--- config.mk ---
export PLATFORM = asap7
export DESIGN_NAME = bist_pattern_gen_flat
export DESIGN_NICKNAME = d
export VERILOG_FILES = /design/src/rtl/bist_pattern_gen_pkg.sv /design/src/rtl/bist_pattern_gen_if.sv /design/src/rtl/bist_pattern_gen_lfsr_tpg.sv /design/src/rtl/bist_pattern_gen.sv /design/src/flat_wrapper.sv
export SDC_FILE = /design/constraint.sdc
export NUM_CORES = 1
export LEC_CHECK = 0
export BUFFER_PORTS_ARGS = -buffer_cell BUFx3_ASAP7_75t_R
export CAP_MARGIN = 20
export CELL_PAD_IN_SITES_DETAIL_PLACEMENT = 0
export CELL_PAD_IN_SITES_GLOBAL_PLACEMENT = 1
export CORE_ASPECT_RATIO = 0.8
export CORE_MARGIN = 1
export CORE_UTILIZATION = 24
export CORNER = WC
export CTS_CLUSTER_DIAMETER = 10
export CTS_CLUSTER_SIZE = 28
export DETAILED_ROUTE_END_ITERATION = 10
export PLACE_DENSITY_LB_ADDON = 0.1
export RECOVER_POWER = 50
export SLEW_MARGIN = 20
export SYNTH_ARGS = -nofsm -noshare
export SYNTH_HDL_FRONTEND = slang
export SYNTH_SLANG_ARGS = --single-unit
--- constraint.sdc ---
# times in ps, capacitances in fF
create_clock -name clock -period 410 [get_ports clock]
set_input_delay 20.5 -clock clock [delete_from_list [all_inputs] [get_ports clock]]
set_output_delay 20.5 -clock clock [all_outputs]
set_load 5 [all_outputs]
--- src/rtl/bist_pattern_gen_pkg.sv ---
// Shared BIST definitions: sequencer states, maximal-length LFSR taps and the default seed.
// Imported by the pattern generator and by future BIST blocks.
package bist_pkg;

    typedef enum logic [2:0] {
        IDLE,
        CLEAR,
        RUN,
        FLUSH,
        DONE
    } bistState_e;

    localparam logic [3:0] DEFAULT_SEED  = 4'b0001;
    localparam int         MIN_TAP_WIDTH = 4;
    localparam int         MAX_TAP_WIDTH = 16;

    // Tap masks for a left-shifting Fibonacci LFSR whose feedback is the XOR
    // of the masked bits; bit k-1 set means polynomial term x^k.
    function automatic logic [15:0] maxLengthTaps(input int width);
        logic [15:0] taps;
        taps = 16'h000C;
        case (width)
            4:       taps = 16'h000C;
            5:       taps = 16'h0014;
            6:       taps = 16'h0030;
            7:       taps = 16'h0060;
            8:       taps = 16'h00B8;
            9:       taps = 16'h0110;
            10:      taps = 16'h0240;
            11:      taps = 16'h0500;
            12:      taps = 16'h0829;
            13:      taps = 16'h100D;
            14:      taps = 16'h2015;
            15:      taps = 16'h6000;
            16:      taps = 16'hD008;
            default: taps = 16'h000C;
        endcase
        return taps;
    endfunction

endpackage

--- src/rtl/bist_pattern_gen_if.sv ---
// Bus between the BIST pattern generator and its surroundings: start request,
// CUT stimulus, MISR control/signature and run status.
interface bist_pattern_gen_if #(
    parameter int WIDTH     = 4,
    parameter int SIG_WIDTH = 4
);

    logic                 start;
    logic [WIDTH-1:0]     pattern;
    logic                 patternValid;
    logic                 misrClear;
    logic                 misrEnable;
    logic [SIG_WIDTH-1:0] signature;
    logic                 busy;
    logic                 done;
    logic                 pass;

    modport master (
        input  start,
        input  signature,
        output pattern,
        output patternValid,
        output misrClear,
        output misrEnable,
        output busy,
        output done,
        output pass
    );

    modport slave (
        output start,
        output signature,
        input  pattern,
        input  patternValid,
        input  misrClear,
        input  misrEnable,
        input  busy,
        input  done,
        input  pass
    );

endinterface

--- src/rtl/bist_pattern_gen_lfsr_tpg.sv ---
// Fibonacci LFSR test pattern generator: shifts left, feedback is the XOR of
// the tapped bits. Load has priority over advance.
module lfsr_tpg #(
    parameter int               WIDTH = 4,
    parameter logic [WIDTH-1:0] TAPS  = WIDTH'(4'b1100),
    parameter logic [WIDTH-1:0] SEED  = WIDTH'(4'b0001)
) (
    input  logic             clock,
    input  logic             reset,
    input  logic             load,
    input  logic             advance,
    output logic [WIDTH-1:0] q
);

    generate
        if (WIDTH < 2) begin : gBadWidth
            $error("lfsr_tpg: WIDTH must be at least 2");
        end
    endgenerate

    always_ff @(posedge clock or posedge reset) begin
        if (reset) begin
            q <= SEED;
        end else if (load) begin
            q <= SEED;
        end else if (advance) begin
            q <= {q[WIDTH-2:0], ^(q & TAPS)};
        end
    end

endmodule

--- src/rtl/bist_pattern_gen.sv ---
// BIST stimulus sequencer: clears the MISR, streams NUM_PATTERNS LFSR vectors to
// the CUT, waits for the last response to land, then reports done/pass.
module bist_pattern_gen
    import bist_pkg::*;
#(
    parameter int                   WIDTH        = 4,
    parameter logic [WIDTH-1:0]     SEED         = WIDTH'(DEFAULT_SEED),
    parameter logic [WIDTH-1:0]     TAPS         = WIDTH'(maxLengthTaps(WIDTH)),
    parameter int                   NUM_PATTERNS = 15,
    parameter int                   CUT_LATENCY  = 0,
    parameter int                   SIG_WIDTH    = 4,
    parameter logic [SIG_WIDTH-1:0] GOLDEN_SIG   = '0
) (
    input logic                clock,
    input logic                reset,
    bist_pattern_gen_if.master bus
);

    // One counter serves both the RUN pattern count and the FLUSH wait.
    localparam int CNT_MAX = (NUM_PATTERNS - 1 > CUT_LATENCY) ? NUM_PATTERNS - 1 : CUT_LATENCY;
    localparam int CNT_W   = (CNT_MAX < 1) ? 1 : $clog2(CNT_MAX + 1);

    generate
        if (SEED == '0) begin : gBadSeed
            $error("bist_pattern_gen: SEED must be non-zero");
        end
        if (NUM_PATTERNS < 1) begin : gBadCount
            $error("bist_pattern_gen: NUM_PATTERNS must be at least 1");
        end
        if (CUT_LATENCY < 0) begin : gBadLatency
            $error("bist_pattern_gen: CUT_LATENCY must not be negative");
        end
    endgenerate

    bistState_e       state;
    bistState_e       stateNext;
    logic [CNT_W-1:0] count;
    logic [CNT_W-1:0] countNext;
    logic             runLast;
    logic             flushLast;
    logic             lfsrLoad;
    logic             lfsrAdvance;
    logic [WIDTH-1:0] lfsrQ;
    logic             patternValidQ;
    logic             misrClearQ;
    logic             busyQ;
    logic             doneQ;
    logic             passQ;
    logic             misrEnableW;

    assign runLast   = (count == CNT_W'(NUM_PATTERNS - 1));
    assign flushLast = (count == CNT_W'(CUT_LATENCY));

    lfsr_tpg #(
        .WIDTH (WIDTH),
        .TAPS  (TAPS),
        .SEED  (SEED)
    ) uLfsr (
        .clock   (clock),
        .reset   (reset),
        .load    (lfsrLoad),
        .advance (lfsrAdvance),
        .q       (lfsrQ)
    );

    always_ff @(posedge clock or posedge reset) begin
        if (reset) begin
            state <= IDLE;
            count <= '0;
        end else begin
            state <= stateNext;
            count <= countNext;
        end
    end

    // Start is only looked at from IDLE and DONE, so a held start cannot restart a run.
    always_comb begin
        stateNext   = state;
        countNext   = count;
        lfsrLoad    = 1'b0;
        lfsrAdvance = 1'b0;
        case (state)
            IDLE: begin
                if (bus.start) begin
                    stateNext = CLEAR;
                end
            end
            CLEAR: begin
                lfsrLoad  = 1'b1;
                countNext = '0;
                stateNext = RUN;
            end
            RUN: begin
                lfsrAdvance = 1'b1;
                if (runLast) begin
                    countNext = '0;
                    stateNext = FLUSH;
                end else begin
                    countNext = count + CNT_W'(1);
                end
            end
            FLUSH: begin
                if (flushLast) begin
                    countNext = '0;
                    stateNext = DONE;
                end else begin
                    countNext = count + CNT_W'(1);
                end
            end
            DONE: begin
                if (bus.start) begin
                    stateNext = CLEAR;
                end
            end
            default: begin
                stateNext = IDLE;
            end
        endcase
    end

    // Status outputs are registered from the next state so they change in step with it.
    always_ff @(posedge clock or posedge reset) begin
        if (reset) begin
            patternValidQ <= 1'b0;
            misrClearQ    <= 1'b0;
            busyQ         <= 1'b0;
            doneQ         <= 1'b0;
            passQ         <= 1'b0;
        end else begin
            patternValidQ <= (stateNext == RUN);
            misrClearQ    <= (stateNext == CLEAR);
            busyQ         <= (stateNext == CLEAR) || (stateNext == RUN) || (stateNext == FLUSH);
            doneQ         <= (stateNext == DONE);
            if ((state == FLUSH) && flushLast) begin
                passQ <= (bus.signature == GOLDEN_SIG);
            end else if (stateNext != DONE) begin
                passQ <= 1'b0;
            end
        end
    end

    // The MISR enable follows pattern validity through the CUT pipeline depth.
    generate
        if (CUT_LATENCY == 0) begin : gNoDelay
            assign misrEnableW = patternValidQ;
        end else begin : gDelay
            logic [CUT_LATENCY-1:0] enDelay;
            always_ff @(posedge clock or posedge reset) begin
                if (reset) begin
                    enDelay <= '0;
                end else begin
                    enDelay <= (enDelay << 1) | CUT_LATENCY'(patternValidQ);
                end
            end
            assign misrEnableW = enDelay[CUT_LATENCY-1];
        end
    endgenerate

    assign bus.pattern      = lfsrQ;
    assign bus.patternValid = patternValidQ;
    assign bus.misrClear    = misrClearQ;
    assign bus.misrEnable   = misrEnableW;
    assign bus.busy         = busyQ;
    assign bus.done         = doneQ;
    assign bus.pass         = passQ;

endmodule

--- src/flat_wrapper.sv ---
// flat-port wrapper written by rule: the top's interface ports become plain ports
module bist_pattern_gen_flat import bist_pkg::*;
#(
    parameter int                   WIDTH        = 4,
    parameter logic [WIDTH-1:0]     SEED         = WIDTH'(DEFAULT_SEED),
    parameter logic [WIDTH-1:0]     TAPS         = WIDTH'(maxLengthTaps(WIDTH)),
    parameter int                   NUM_PATTERNS = 15,
    parameter int                   CUT_LATENCY  = 0,
    parameter int                   SIG_WIDTH    = 4,
    parameter logic [SIG_WIDTH-1:0] GOLDEN_SIG   = '0
)
  (clock, reset, bus_start, bus_signature, bus_pattern, bus_patternValid, bus_misrClear, bus_misrEnable, bus_busy, bus_done, bus_pass);
  bist_pattern_gen_if #(.WIDTH(WIDTH), .SIG_WIDTH(SIG_WIDTH)) bus_i ();
  input logic clock;
  input logic reset;
  input wire logic [$bits(bus_i.start)-1:0] bus_start;
  input wire logic [$bits(bus_i.signature)-1:0] bus_signature;
  output wire logic [$bits(bus_i.pattern)-1:0] bus_pattern;
  output wire logic [$bits(bus_i.patternValid)-1:0] bus_patternValid;
  output wire logic [$bits(bus_i.misrClear)-1:0] bus_misrClear;
  output wire logic [$bits(bus_i.misrEnable)-1:0] bus_misrEnable;
  output wire logic [$bits(bus_i.busy)-1:0] bus_busy;
  output wire logic [$bits(bus_i.done)-1:0] bus_done;
  output wire logic [$bits(bus_i.pass)-1:0] bus_pass;
  assign bus_i.start = bus_start;
  assign bus_i.signature = bus_signature;
  assign bus_pattern = bus_i.pattern;
  assign bus_patternValid = bus_i.patternValid;
  assign bus_misrClear = bus_i.misrClear;
  assign bus_misrEnable = bus_i.misrEnable;
  assign bus_busy = bus_i.busy;
  assign bus_done = bus_i.done;
  assign bus_pass = bus_i.pass;
  bist_pattern_gen #(.WIDTH(WIDTH), .SEED(SEED), .TAPS(TAPS), .NUM_PATTERNS(NUM_PATTERNS), .CUT_LATENCY(CUT_LATENCY), .SIG_WIDTH(SIG_WIDTH), .GOLDEN_SIG(GOLDEN_SIG)) u_core (.clock(clock), .reset(reset), .bus(bus_i));
endmodule
--- asap7_excerpts/config.mk ---
# Excerpt of asap7/config.mk
# A value set with ?= is a default, which the design's own settings replace.
export DONT_USE_CELLS          = *x1p*_ASAP7* *xp*_ASAP7*
export DONT_USE_CELLS          += SDF* ICG*
export IO_PLACER_H             ?= M4
export IO_PLACER_V             ?= M5
export MIN_ROUTING_LAYER       ?= M2
export MIN_CLK_ROUTING_LAYER   ?= M4
export MAX_ROUTING_LAYER       ?= M7
--- asap7_excerpts/tech.lef ---
# Excerpt of asap7/lef/asap7_tech_1x_201209.lef
LAYER M2
  TYPE ROUTING ;
  DIRECTION HORIZONTAL ;
  WIDTH 0.018 ;
  PITCH 0.045 0.036 ;
END M2
LAYER M3
  TYPE ROUTING ;
  DIRECTION VERTICAL ;
  PITCH 0.036 ;
  WIDTH 0.018 ;
END M3
LAYER M4
  TYPE ROUTING ;
  DIRECTION HORIZONTAL ;
  PITCH 0.048 ;
  WIDTH 0.024 ;
END M4
LAYER M5
  TYPE ROUTING ;
  DIRECTION VERTICAL ;
  PITCH 0.048 ;
  WIDTH 0.024 ;
END M5
LAYER M6
  TYPE ROUTING ;
  DIRECTION HORIZONTAL ;
  PITCH 0.064 ;
  WIDTH 0.032 ;
END M6
LAYER M7
  TYPE ROUTING ;
  DIRECTION VERTICAL ;
  PITCH 0.064 ;
  WIDTH 0.032 ;
  TYPE ROUTING ;
  DIRECTION VERTICAL ;
END M7
# Excerpt of asap7/lef/asap7sc7p5t_28_R_1x_220121a.lef
SITE asap7sc7p5t
  CLASS CORE ;
  SIZE 0.054 BY 0.270 ;
END asap7sc7p5t
--- asap7_excerpts/setRC.tcl ---
# Excerpt of asap7/setRC.tcl
# kohm/um and fF/um, for estimates until the routed wires are extracted.
set_layer_rc -layer M2 -resistance 4.62311E-02 -capacitance 1.84542E-01
set_layer_rc -layer M3 -resistance 3.63251E-02 -capacitance 1.53955E-01
set_layer_rc -layer M4 -resistance 2.03083E-02 -capacitance 1.89434E-01
set_layer_rc -layer M5 -resistance 1.93005E-02 -capacitance 1.71593E-01
set_layer_rc -layer M6 -resistance 1.18619E-02 -capacitance 1.76146E-01
set_layer_rc -layer M7 -resistance 1.25311E-02 -capacitance 1.47030E-01
set_wire_rc -signal -resistance 3.23151E-02 -capacitance 1.73323E-01
set_wire_rc -clock -resistance 5.13971E-02 -capacitance 1.44549E-01
--- asap7_excerpts/cells.lib ---
/* An excerpt, not the whole library; the values are those that the flow read. It holds, for a
   selection of cell families, the type with the most total area after synthesis (run 1). Some cells
   of the worst setup path after layout (run 1) are included. Some of that path's arcs have their
   delay table, in full. The other tables are samples, cut to their first index points. Units and
   nominal conditions, the same in each file, are given once. Everything else is left out. */
/* asap7/lib/NLDM/asap7sc7p5t_AO_RVT_SS_nldm_211120.lib.gz */
library (asap7sc7p5t_AO_RVT_SS_nldm_211120) {
  delay_model : table_lookup;
  capacitive_load_unit (1,ff);
  leakage_power_unit : "1pW";
  time_unit : "1ps";
  voltage_unit : "1V";
  nom_temperature : 100;
  nom_voltage : 0.63;
  operating_conditions (PVT_0P63V_100C) {
    process : 1;
    temperature : 100;
    voltage : 0.63;
  }
  cell (AOI22x1_ASAP7_75t_R) {
    area : 0.1458;
    leakage_power () {
      value : 2312.98;
    }
    pin (Y) {
      direction : output;
      function : "(!A1 * !B1) + (!A1 * !B2) + (!A2 * !B1) + (!A2 * !B2)";
    }
    pin (A1) {
      direction : input;
      capacitance : 0.987656;
    }
    pin (A2) {
      direction : input;
      capacitance : 1.12209;
    }
    pin (B1) {
      direction : input;
      capacitance : 0.901128;
    }
    pin (B2) {
      direction : input;
      capacitance : 1.03835;
    }
  }
}
/* asap7/lib/NLDM/asap7sc7p5t_INVBUF_RVT_SS_nldm_220122.lib.gz */
library (asap7sc7p5t_INVBUF_RVT_SS_nldm_211120) {
  lu_table_template (delay_template_7x7_x1) {
    variable_1 : input_net_transition;
    variable_2 : total_output_net_capacitance;
  }
  cell (INVx1_ASAP7_75t_R) {
    area : 0.04374;
    leakage_power () {
      value : 707.158;
    }
    pin (Y) {
      direction : output;
      function : "!A";
      timing () {
        related_pin : "A";
        timing_sense : negative_unate;
        timing_type : combinational;
        cell_fall (delay_template_7x7_x1) {
          index_1 ("5, 10, 20, 40, 80, 160, 320");
          index_2 ("0.72, 1.44, 2.88, 5.76, 11.52, 23.04, 46.08");
          values ( \
            "8.10077, 11.6397, 18.61, 32.5206, 60.4052, 116.053, 227.272", \
            "10.0385, 13.475, 20.5114, 34.4091, 62.2385, 117.783, 229.035", \
            "13.3213, 17.2632, 24.2587, 38.2193, 66.037, 121.527, 232.688", \
            "17.9629, 23.5335, 31.9242, 45.8725, 73.6283, 129.002, 240.03", \
            "24.2246, 32.2549, 44.0278, 61.344, 89.3587, 144.255, 254.776", \
            "32.7812, 43.8698, 60.0924, 84.6722, 119.795, 176.055, 286.655", \
            "43.8774, 59.4999, 82.2933, 116.631, 166.354, 236.966, 349.355" \
          );
        }
      }
    }
    pin (A) {
      direction : input;
      capacitance : 0.578766;
    }
  }
}
/* asap7/lib/NLDM/asap7sc7p5t_OA_RVT_SS_nldm_211120.lib.gz */
library (asap7sc7p5t_OA_RVT_SS_nldm_211120) {
  cell (OAI22x1_ASAP7_75t_R) {
    area : 0.1458;
    leakage_power () {
      value : 2409.13;
    }
    pin (Y) {
      direction : output;
      function : "(!A1 * !A2) + (!B1 * !B2)";
    }
    pin (A1) {
      direction : input;
      capacitance : 0.986373;
    }
    pin (A2) {
      direction : input;
      capacitance : 1.12479;
    }
    pin (B1) {
      direction : input;
      capacitance : 0.900174;
    }
    pin (B2) {
      direction : input;
      capacitance : 1.03847;
    }
  }
}
/* asap7/lib/NLDM/asap7sc7p5t_SEQ_RVT_SS_nldm_220123.lib */
library (asap7sc7p5t_SEQ_RVT_SS_nldm_220123) {
  power_lut_template (passive_power_template_7x1) {
    variable_1 : input_transition_time;
  }
  cell (DFFASRHQNx1_ASAP7_75t_R) {
    area : 0.37908;
    leakage_power () {
      value : 4004.39;
    }
    pin (QN) {
      direction : output;
      function : "IQN";
    }
    pin (CLK) {
      direction : input;
      capacitance : 0.433982;
      internal_power () {
        when : "(!D * !RESETN * !SETN * !QN)";
        rise_power (passive_power_template_7x1) {
          index_1 ("5, 10, 20");
          values ( \
            "0.212268, 0.210696, 0.208206" \
          );
        }
      }
    }
    pin (D) {
      direction : input;
      capacitance : 0.527811;
    }
    pin (RESETN) {
      direction : input;
      capacitance : 0.704025;
    }
    pin (SETN) {
      direction : input;
      capacitance : 1.02641;
    }
    ff (IQN,IQNN) {
      clear : "!SETN";
      clocked_on : "CLK";
      next_state : "!D";
      preset : "!RESETN";
    }
  }
}
/* asap7/lib/NLDM/asap7sc7p5t_SIMPLE_RVT_SS_nldm_211120.lib.gz */
library (asap7sc7p5t_SIMPLE_RVT_SS_nldm_211120) {
  lu_table_template (delay_template_7x7_x1) {
    variable_1 : input_net_transition;
    variable_2 : total_output_net_capacitance;
  }
  cell (OR5x1_ASAP7_75t_R) {
    area : 0.11664;
    pin (Y) {
      direction : output;
      function : "(A) + (B) + (C) + (D) + (E)";
      timing () {
        related_pin : "B";
        timing_sense : positive_unate;
        timing_type : combinational;
        cell_fall (delay_template_7x7_x1) {
          index_1 ("5, 10, 20, 40, 80, 160, 320");
          index_2 ("0.72, 1.44, 2.88, 5.76, 11.52, 23.04, 46.08");
          values ( \
            "63.3531, 70.4435, 81.6111, 99.6817, 130.613, 187.711, 299.419", \
            "64.3206, 71.3741, 82.5929, 100.613, 131.57, 188.662, 300.38", \
            "66.0854, 73.1558, 84.3325, 102.435, 133.337, 190.428, 302.153", \
            "69.7528, 76.8357, 87.997, 106.074, 137.014, 194.122, 305.833", \
            "77.7018, 84.7961, 96.0187, 114.054, 145.009, 202.145, 313.858", \
            "89.0034, 96.3263, 107.971, 126.615, 158.249, 215.455, 327.213", \
            "107.093, 114.879, 126.928, 146.015, 177.597, 236.131, 348.375" \
          );
        }
      }
    }
    pin (A) {
      direction : input;
      capacitance : 0.483058;
    }
    pin (B) {
      direction : input;
      capacitance : 0.434739;
    }
    pin (C) {
      direction : input;
      capacitance : 0.433194;
    }
    pin (D) {
      direction : input;
      capacitance : 0.434474;
    }
    pin (E) {
      direction : input;
      capacitance : 0.47167;
    }
  }
}
# Cells and area after synthesis (run 1), for the excerpt's cell types
# cell n area_um2
set synth_cell_usage {}
lappend synth_cell_usage {DFFASRHQNx1 15 5.686}
lappend synth_cell_usage {INVx1 15 0.656}
lappend synth_cell_usage {AOI22x1 4 0.583}
lappend synth_cell_usage {OAI22x1 4 0.583}
lappend synth_cell_usage {OR5x1 2 0.233}
lappend synth_cell_usage {{other types (22)} 45 4.374}
lappend synth_cell_usage {{all cells} 85 12.116}

# Slew, load and delay along the final worst setup path (run 1)
# With extracted wires. A load is pins plus wire; the timer also models wire resistance, so a delay can differ from the table's value at that load.
dict set report layout_path_start {
  path_kind {register to register}
  launch_clk_at_ps 63.0
}
# cell pins edges input_wire_delay_ps input_transition_ps fanout load_cap_fF arc_delay_ps t_out_ps
set layout_arcs {}
lappend layout_arcs {DFFASRHQNx1 CLK->QN rise->rise 0.0 41.7 6 4.45 121.9 184.9}
lappend layout_arcs {INVx1 A->Y rise->fall 0.3 86.5 3 1.65 34.9 220.1}
lappend layout_arcs {OR5x1 B->Y fall->fall 0.1 37.7 4 2.82 87.0 307.2}
lappend layout_arcs {AOI21x1 A1->Y fall->rise 0.2 49.2 3 2.49 36.0 343.3}
lappend layout_arcs {OR2x2 B->Y rise->rise 0.2 50.7 1 0.60 37.5 381.1}
dict set report layout_capture {
  arrival_ps 381.1
  required_ps 450.8
  path_slack_ps 69.6
}

==> results of run 1 <==
## cell usage in the layout, fill, tap and decap left out, drive strengths merged
| cell type | synthesis | layout |
|---|---|---|
| BUF | 7 | 29 |
| INV | 16 | 16 |
| DFFASRHQN | 15 | 15 |
| TIEHI | 1 | 15 |
| NAND2 | 5 | 5 |
| AND2 | 4 | 4 |
| AO21 | 4 | 4 |
| OAI22 | 4 | 4 |
| AOI22 | 4 | 4 |
| AND3 | 4 | 4 |
| AO32 | 3 | 3 |
| OR5 | 2 | 2 |
| NOR3 | 2 | 2 |
| NOR2 | 2 | 2 |
| OR3 | 2 | 2 |
| OA21 | 2 | 2 |
| OR2 | 2 | 2 |
| AND4 | 1 | 1 |
| XNOR2 | 1 | 1 |
| OAI21 | 1 | 1 |
| AOI21 | 1 | 1 |
| OA211 | 1 | 1 |
| XOR2 | 1 | 1 |
## final cells by class
type / instances / area share [%]
Tap cell: 46 / 8.495
Clock buffer: 4 / 1.847
Tie cell: 15 / 4.155
Multi-Input combinational cell: 46 / 32.32
Inverter: 16 / 4.709
Timing Repair Buffer: 25 / 12.47
Sequential cell: 15 / 36.01
## layer usage
metal | up-vias | routed length (microns) | track usage (%)
M2 | 474 | 105 | 8.588
M5 | 0 | 4 | 1.432
M6 | 0 | 0 | 0
M7 | - | 0 | 0
M3 | 34 | 100 | 6.362
M1 | 338 | - | -
M4 | 6 | 22 | 2.056
## cells by family (layout without fill, tap and decap cells)
| logic type | count (synthesis) | count (layout) | share of synthesized area, % |
|---|---|---|---|
| AO/OA/AOI/OAI | 20 | 20 | 19.98 |
| AND/OR/NAND/NOR | 24 | 24 | 19.49 |
| other | 1 | 15 | 0.3610 |
| flip-flops | 15 | 15 | 46.93 |
| buffers and inverters | 23 | 45 | 10.59 |
| XOR/XNOR | 2 | 2 | 2.647 |
## sequential cells by signal, indices dropped and copies added, names as in the netlist
signal / flops
u_core.bus.pass: 1
u_core.bus.misrEnable: 1
u_core.state: 2
u_core.bus.misrClear: 1
u_core.count: 4
u_core.bus.busy: 1
u_core.bus.done: 1
u_core.uLfsr.q: 4
## synth_stat cells
master	instances	share of area (%)
DFFASRHQNx1	15	47
INVx1	15	5.4
BUFx2	5	3.0
NAND2x1	5	3.6
AND2x2	4	2.9
AO21x1	4	2.9
AOI22x1	4	4.8
OAI22x1	4	4.8
AND3x1	3	2.2
AO32x1	3	2.9
BUFx3	2	1.4
NOR2x1	2	1.4
NOR3x1	2	2.6
OA21x2	2	1.7
OR3x1	2	1.4
OR5x1	2	1.9
AND3x2	1	0.84
AND4x1	1	0.84
AOI21x1	1	0.96
INVx4	1	0.72
OA211x2	1	0.96
OAI21x1	1	0.96
OR2x2	1	0.72
OR2x4	1	0.96
TIEHIx1	1	0.36
XNOR2x2	1	1.3
XOR2x2	1	1.3
## worst min-delay path, stage by stage
cell and delay, ps:
BUFx3 17, OR5x1 25, BUFx2 25, OAI22x1 12
## stage by stage
step                hold slack, ps  setup slack [ps]  std cells  util (%)  area [sq um]
floorplan                    40.32             48.93         99         -         12.73
global route                 5.203             58.30        167     32.25         15.79
CTS                          6.298             67.06        167     32.43         15.88
finish                       8.298             69.65        167     32.25         15.79
global placement             52.22             67.67        158     31.09         15.22
detailed placement           52.79             70.24        158     31.09         15.22
## how the worst max path moves through the flow
| stage | start | endpoint |
|---|---|---|
| finish | u_core.count[0] | u_core.state[0] |
| CTS | u_core.count[0] | u_core.state[0] |
| global route | u_core.count[0] | u_core.state[0] |
| detailed placement | u_core.count[0] | u_core.state[0] |
| floorplan | u_core.state[0] | u_core.count[2] |
| global placement | u_core.count[0] | u_core.state[0] |
## power groups by stage
stage          registers (mW)  logic, mW  clock network [mW]
2_1_floorplan          0.0636      0.110                   0
3_3_place_gp           0.0651      0.127                   0
3_5_place_dp           0.0651      0.127                   0
4_1_cts                0.0641      0.128              0.0192
5_1_grt                0.0652      0.131              0.0202
6_report               0.0641      0.125              0.0184
==> run summary, run 1 <==
drt wl/cell - 1.389 microns
WL final - 232 microns
final hold viol count - 0
share of layout cells above drive strength 1 - 34.71%
Core Rows - 23
PD cells - 13130 nW/um^2
vias in the first global route - 789
final net count - 129
die width - 9.943 microns
CTS Sinks - 15
H-tree levels - 1
final worst-path cycle share - 83.01%
combinational power share - 60.2%
Top delay family on crit path - simple AND/OR/NAND/NOR gates
CP cell instances - INVx1 > OR5x1 > AOI21x1 > OR2x2
clock skew - 4.664 ps
Critical Path Fanout Max - 6
Vias - 852
worst path bufs/invs - 1
First DRT Iteration DRCs - 28
Final Max Slew Viols - 0
Worst R2R Start - u_core.count[0]
Post-Syn Area per Cell - 0.1425 sq um
Detailed Place HPWL - 184.3 microns
max_slew headroom - 65.40%
hold_sp - bus_signature[3]
first-pass GRT wire length - 380 microns
vias per std cell - 5.102
crit end category - flop
Reg power frac - 30.9%
setup TNS - 0 ps
Clk pin slew, worst setup/hold paths - 42 ps
CTS root buffer - BUFx2
hold_buf cts - 5
# diodes - 0
Crit-path slowest cell - DFFASRHQNx1
# IOs - 17
CTS tree - built
Syn. warnings - 1
Final Power - 0.2073 mW
Fill cells - 252
synthesized instance count - 85
Leak Pwr - 141.7 nW
full die area - 83.06 sq um
Hold Crit Depth - 4
sw frac - 44.36%
Clock Latency Late Sink - 63 ps
RSZ-0062 raised after global routing - no
remaining antenna violation count - 0
Critical Path Start Type - flop
r2r setup slk - 70 ps
Crit path arrival time - 381 ps
FF+latch area - 5.686 sq um
post-CTS sizing - 0
maximum root-to-sink buffer count - 2
Die Span Y - 8.354 microns
initial core utilization - 24.75%
All-Layer GR Usage - 3.733%
multi-input logic area - 5.103 sq um
CP Depth - 4
Largest stage delay, worst path - 122 ps
status - finished, final reports clean
clock share of power - 8.9%
pin count of the biggest net entering global routing - 9
core box area - 48.96 sq um
Max Cap Violations - 0
#FFs+latches synth - 15
CP Data Required Time - 451 ps
CTS Buf Count - 3
hold path endpoint - u_core.bus.pass
DR pass1 iterations - 2
Sw Pwr - 0.09197 mW
hold crit path type - primary input to flop
post-synth cell types - 27
Peak VDD IR - 2.387 mV
worst r2r path cells - 4
# setup viols final - 0
reg2reg end - u_core.state[0]
area delta synth->final - 30.32%
Pint - 0.1152 mW
gr ovfl total - 0
min Tclk post-route - 340.4 ps
Netlist Area Pre-Place - 12.12 sq um
Fmax - 2938 MHz
worst slew pin tran - 110.7 ps
Critical Setup Path Class - flop to flop
# Post-CTS Setup Buffers - 0
routability congestion estimate - 0.5178
PortBufs - 16
register area share after synthesis - 46.93%
# DRC - 0
Note: power is estimated with default switching activity, not from simulation.
==> run 2: changes to the inputs <==
--- a/config.mk
+++ b/config.mk
@@ -5,6 +5,7 @@
 export SDC_FILE = /design/constraint.sdc
 export NUM_CORES = 1
 export LEC_CHECK = 0
+export ABC_AREA = 1
 export BUFFER_PORTS_ARGS = -buffer_cell BUFx3_ASAP7_75t_R
 export CAP_MARGIN = 20
 export CELL_PAD_IN_SITES_DETAIL_PLACEMENT = 0
==> constraint.sdc (replaced) <==
# times in ps, capacitances in fF
create_clock -name clock -period 330 [get_ports clock]
set_input_delay 16.5 -clock clock [delete_from_list [all_inputs] [get_ports clock]]
set_output_delay 16.5 -clock clock [all_outputs]
set_load 5 [all_outputs]
==> run 2 against run 1 <==
Against the previous run: design area is 13% higher; core utilization is 1.1 points higher; non-clock buffer count is 8 higher; clock power is 71% higher; critical endpoint is now u_core.uLfsr.q[1].
==> run summary, run 2 <==
Crit path arrival time - 375 ps
pin count of the biggest net entering global routing - 16
Final Max Slew Viols - 0
clock skew - 5.493 ps
Primary FF master, synth - DFFASRHQNx1
initial core utilization - 24.94%
first-pass GRT wire length - 402 microns
reg2reg end - u_core.uLfsr.q[1]
hold_sp - bus_start
xor and xnor area share after synthesis - 3.603%
Netlist Area Pre-Place - 13.36 sq um
Hold Crit Depth - 4
setup TNS - 0 ps
Synth area leader - DFFASRHQNx1
Final Cell Area - 17.85 sq um
most frequent cells in the layout - BUFx2, INVx1, BUFx3, DFFASRHQNx1, TIEHIx1
final net count - 146
top cells by area, synth - DFFASRHQNx1, OAI21x1, INVx1
Leak Pwr - 178.0 nW
synthesized instance count - 92
register area share after synthesis - 42.58%
PortBufs - 16
full die area - 89.67 sq um
# DRC - 0
#FFs+latches synth - 15
Core Rows - 24
max_slew headroom - 33.91%
compound-gate portion of the synthesized area - 15.17%
CTS Sinks - 15
Largest stage delay, worst path - 127 ps
H-tree levels - 1
First DRT Iteration DRCs - 11
setup ws final - 15.98 ps
PD cells - 16020 nW/um^2
Crit-path slowest cell - DFFASRHQNx1
# diodes - 0
largest family of logic cells by synthesized area - simple AND/OR/NAND/NOR gates
DR pass1 iterations - 2
asr flop ratio synth - 100.0%
WL final - 234 microns
Die Span Y - 8.672 microns
RSZ-0062 raised after global routing - no
# setup viols final - 0
Critical Setup Path Class - flop to flop
post-synthesis simple-gate area fraction - 25.55%
Vias - 858
most frequent cell after synthesis - INVx1
Fmax - 3185 MHz
remaining antenna violation count - 0
All-Layer GR Usage - 3.568%
post-synth cell types - 26
worst path bufs/invs - 2
top cell type's share of synthesized area - 42.58%
routability congestion estimate - 0.4976
# IOs - 17
commonest non-fill, non-tap cell in the layout - BUFx2
vias in the first global route - 831
gr ovfl total - 0
core box area - 53.54 sq um
CTS Buf Count - 3
CP cell instances - BUFx3 > NAND2x2 > BUFx2 > NOR2x1 > AO21x2
CP Data Required Time - 391 ps
area delta synth->final - 33.63%
Syn. warnings - 1
DP Area - 16.71 sq um
hold crit path type - primary input to flop
r2r setup slk - 16 ps
Clk pin slew, worst setup/hold paths - 46 ps
status - finished, final reports clean
Peak VDD IR - 2.709 mV
Critical Path Start Type - flop
share of layout cells above drive strength 1 - 39.13%
final worst-path cycle share - 95.16%
Fill cells - 272
CTS root buffer - BUFx2
synthesized-area fraction occupied by adder cells - 0%
maximum root-to-sink buffer count - 2
crit end category - flop
Worst R2R Start - u_core.state[0]
worst hold slack - 4.346 ps
worst slew pin tran - 211.5 ps
drt wl/cell - 1.258 microns
CTS tree - built
Max Cap Violations - 0
biggest regs - u_core.count (4), u_core.uLfsr.q (4), u_core.state (2)
hold path endpoint - u_core.bus.pass
final hold viol count - 0
Detailed Place HPWL - 187.9 microns
min Tclk post-route - 314.0 ps
die width - 10.34 microns
Critical Path Fanout Max - 4
Post-Syn Area per Cell - 0.1452 sq um
Setup WS pre-CTS - 5.665 ps
Clock Latency Late Sink - 65 ps
worst r2r path cells - 5
vias per std cell - 4.613
Post-synth top cells - INVx1, DFFASRHQNx1, OAI21x1
Top delay family on crit path - flip-flops
run 2: cell types whose count changed after synthesis, sizes merged, moves of 4 or more:
| cell | before | now |
|---|---|---|
| AND3 | 4 | 0 |
| OAI21 | 1 | 9 |
| NAND2 | 5 | 11 |
| INV | 16 | 20 |
| NOR2 | 2 | 10 |
| OAI22 | 4 | 0 |
run 2: cells by family after synthesis:
group           Yosys count
compound gates           18
xor+xnor                  3
flops                    15
other cells               1
simple gates             30
buf+inv                  25
run 2: per-stage QoR:
stage          util, %  cells  total power [mW]
6_report         33.33    186            0.2858
5_1_grt          33.33    186            0.2999
4_1_cts          32.95    184            0.2848
3_5_place_dp     31.21    173            0.2522
3_3_place_gp     31.21    173            0.2521
2_1_floorplan        -    106            0.2238
run 2: worst max-delay path by stage:
stage	from	endpoint	depth (start not counted)
global route	u_core.state[0]	u_core.uLfsr.q[1]	5
CTS	u_core.state[0]	u_core.uLfsr.q[1]	5
floorplan	u_core.state[1]	u_core.bus.busy	4
detailed placement	u_core.state[1]	u_core.uLfsr.q[1]	5
global placement	u_core.state[1]	u_core.uLfsr.q[1]	5
finish	u_core.state[0]	u_core.uLfsr.q[1]	5
run 2: worst reg2reg max path, stage delays in order (launching register included):
cell	delay, ps
DFFASRHQNx1	127
BUFx3	51
NAND2x2	29
BUFx2	43
NOR2x1	18
AO21x2	42
run 2: final cells by class:
| type | count | area [sq um] | share of cell area [%] |
|---|---|---|---|
| Sequential cell | 15 | 5.686 | 31.86 |
| Clock buffer | 4 | 0.4228 | 2.369 |
| Tie cell | 15 | 0.6561 | 3.676 |
| Timing Repair Buffer | 33 | 2.770 | 15.52 |
| Inverter | 20 | 0.9914 | 5.556 |
| Multi-Input combinational cell | 51 | 5.919 | 33.17 |
| Tap cell | 48 | 1.400 | 7.843 |
run 2: where the power goes:
group / total [mW] / internal (mW) / leakage (nW) / switching (mW)
clock: 0.0315 / 0.0172 / 7.07 / 0.0143
combinational: 0.179 / 0.0752 / 138 / 0.104
sequential: 0.0755 / 0.0621 / 32.9 / 0.0134
run 2: layer usage:
layer / vias up / GRT usage [%] / wire (microns)
M1: 355 / - / -
M2: 473 / 8.098 / 105
M3: 22 / 6.333 / 106
M4: 8 / 2.172 / 17
M5: 0 / 0.8971 / 4
M6: 0 / 0 / 0
M7: - / 0 / 0
run 2: repair_timing:
action | in CTS | in global routing
setup buffers | 0 | 2
hold buffers | 7 | 0
resized for setup | 0 | 1
endpoints found under the hold margin | 18 | 0
endpoints found under the setup margin | 0 | 7
==> run 3: changes to the inputs <==
--- a/config.mk
+++ b/config.mk
@@ -8,12 +8,13 @@
 export ABC_AREA = 1
 export BUFFER_PORTS_ARGS = -buffer_cell BUFx3_ASAP7_75t_R
 export CAP_MARGIN = 20
-export CELL_PAD_IN_SITES_DETAIL_PLACEMENT = 0
+export CELL_PAD_IN_SITES_DETAIL_PLACEMENT = 1
 export CELL_PAD_IN_SITES_GLOBAL_PLACEMENT = 1
 export CORE_ASPECT_RATIO = 0.8
 export CORE_MARGIN = 1
 export CORE_UTILIZATION = 24
 export CORNER = WC
+export CTS_BUF_LIST = BUFx4_ASAP7_75t_R BUFx8_ASAP7_75t_R
 export CTS_CLUSTER_DIAMETER = 10
 export CTS_CLUSTER_SIZE = 28
 export DETAILED_ROUTE_END_ITERATION = 10
==> run 3 against run 2 <==
Against the previous run: total power shrank 0.62%; first-iteration DRC count shrank 82%; register-to-register slack lost 6 ps; clock power shrank 3%; critical path depth is the same; sequential share of layout area grew 0.24 points; wire length grew 7.3%; die area is the same.
==> run summary, run 3 (synthesis results as in run 2) <==
worst slew pin tran - 212.3 ps
CP Data Required Time - 396 ps
M4 WL - 15 microns
r2r setup slk - 10 ps
Clock Latency Late Sink - 71 ps
post-CTS sizing - 0
drt wl/cell - 1.357 microns
core box area - 53.54 sq um
PortBufs - 16
worst hold slack - 1.123 ps
WL final - 251 microns
Fill cells - 310
Critical Setup Path Class - flop to flop
share of layout cells above drive strength 1 - 38.69%
Critical Path Start Type - flop
Detailed Place HPWL - 206.4 microns
Crit-path slowest cell - DFFASRHQNx1
worst r2r path cells - 5
reg2reg end - u_core.uLfsr.q[1]
Leak Pwr - 175.0 nW
CP dominant cell by count - BUFx2
DR pass1 iterations - 2
GR peak layer - M2
# diodes - 0
Die Span Y - 8.672 microns
# IOs - 17
min Tclk post-route - 320.1 ps
CP cell instances - BUFx2 > NAND2x2 > BUFx2 > NOR2x1 > AO21x2
# DRC - 0
Vias - 870
full die area - 89.67 sq um
H-tree levels - 1
M3 Track Usage GR - 7.203%
Fmax - 3124 MHz
hold_sp - bus_start
clock skew - 3.763 ps
Core Rows - 24
hold crit path type - primary input to flop
hold path endpoint - u_core.bus.pass
biggest regs - u_core.count (4), u_core.uLfsr.q (4), u_core.state (2)
worst path bufs/invs - 2
setup TNS - 0 ps
area delta synth->final - 32.64%
Largest stage delay, worst path - 124 ps
first-pass GRT wire length - 438 microns
final worst-path cycle share - 97.00%
WL M2 - 110 microns
remaining antenna violation count - 0
M3 wire length - 121 microns
Final Max Slew Viols - 0
initial core utilization - 24.94%
vias in the first global route - 925
GRT M2 Usage - 8.596%
vias per std cell - 4.703
Max Cap Violations - 0
Final Power - 0.2841 mW
Hold Crit Depth - 4
PD cells - 16040 nW/um^2
pin count of the biggest net entering global routing - 16
Critical Path Fanout Max - 4
Crit path arrival time - 386 ps
gr ovfl total - 0
final net count - 145
maximum root-to-sink buffer count - 2
CTS tree - built
final hold viol count - 0
routability congestion estimate - 0.4976
Peak VDD IR - 2.998 mV
All-Layer GR Usage - 3.822%
GR Util M4 - 1.950%
Worst R2R Start - u_core.state[0]
RSZ-0062 raised after global routing - no
max_slew headroom - 33.67%
crit end category - flop
Top delay family on crit path - flip-flops
die width - 10.34 microns
CTS Buf Count - 3
status - finished, final reports clean
most frequent cells in the layout - INVx1, BUFx2, DFFASRHQNx1, TIEHIx1, BUFx3
# setup viols final - 0
CTS Sinks - 15
CTS root buffer - BUFx4
Clk pin slew, worst setup/hold paths - 29 ps
First DRT Iteration DRCs - 2
run 3: area by class of cell:
class / instances / area, sq um / share of cell area [%]
Sequential cell: 15 / 5.686 / 32.10
Tie cell: 15 / 0.6561 / 3.704
Inverter: 20 / 0.9914 / 5.597
Timing Repair Buffer: 32 / 2.654 / 14.98
Clock buffer: 4 / 0.4082 / 2.305
Tap cell: 48 / 1.400 / 7.901
Multi-Input combinational cell: 51 / 5.919 / 33.42
run 3: worst max path at each step:
stage                               start                 to  slack [ps]  cells past startpoint
after floorplan           u_core.state[1]    u_core.bus.busy           7                      4
after global placement    u_core.state[1]  u_core.uLfsr.q[1]           9                      5
after detailed placement  u_core.state[1]  u_core.uLfsr.q[1]           5                      5
after CTS                 u_core.state[1]    u_core.bus.busy           2                      5
after global routing      u_core.state[0]  u_core.uLfsr.q[1]         0.4                      5
final                     u_core.state[0]  u_core.uLfsr.q[1]          10                      5
run 3: power breakdown:
| part | total (mW) | internal (mW) | switching (mW) |
|---|---|---|---|
| logic | 0.177 | 0.0731 | 0.104 |
| registers | 0.0764 | 0.0623 | 0.0141 |
| clock network | 0.0305 | 0.0170 | 0.0135 |
| total | 0.284 | 0.152 | 0.132 |
run 3: worst min-delay path: stages:
cell,delay (ps)
BUFx2,19
BUFx3,25
OR4x1,26
OAI21x1,11
run 3: routing by layer:
layer  vias to the layer above  share of wire (%)
M1                         353                  -
M2                         487                 44
M3                          24                 48
M4                           6                6.0
M5                           0                1.6
M6                           0                  0
M7                           -                  0
run 3: timing repair:
| item | 4_1_cts | 5_1_grt |
|---|---|---|
| setup endpoints to repair | 0 | 10 |
| endpoints found under the hold margin | 18 | 0 |
| setup buffers | 0 | 1 |
| hold buffers | 7 | 0 |
run 3: stage by stage:
step | util (%) | setup WS [ps] | cell area (sq um) | std cells
finish | 33.09 | 9.894 | 17.71 | 185
floorplan | - | 6.956 | 13.97 | 106
global placement | 31.21 | 9.363 | 16.71 | 173
global route | 33.09 | 0.4406 | 17.71 | 185
detailed placement | 31.21 | 4.686 | 16.71 | 173
CTS | 32.92 | 2.068 | 17.63 | 184
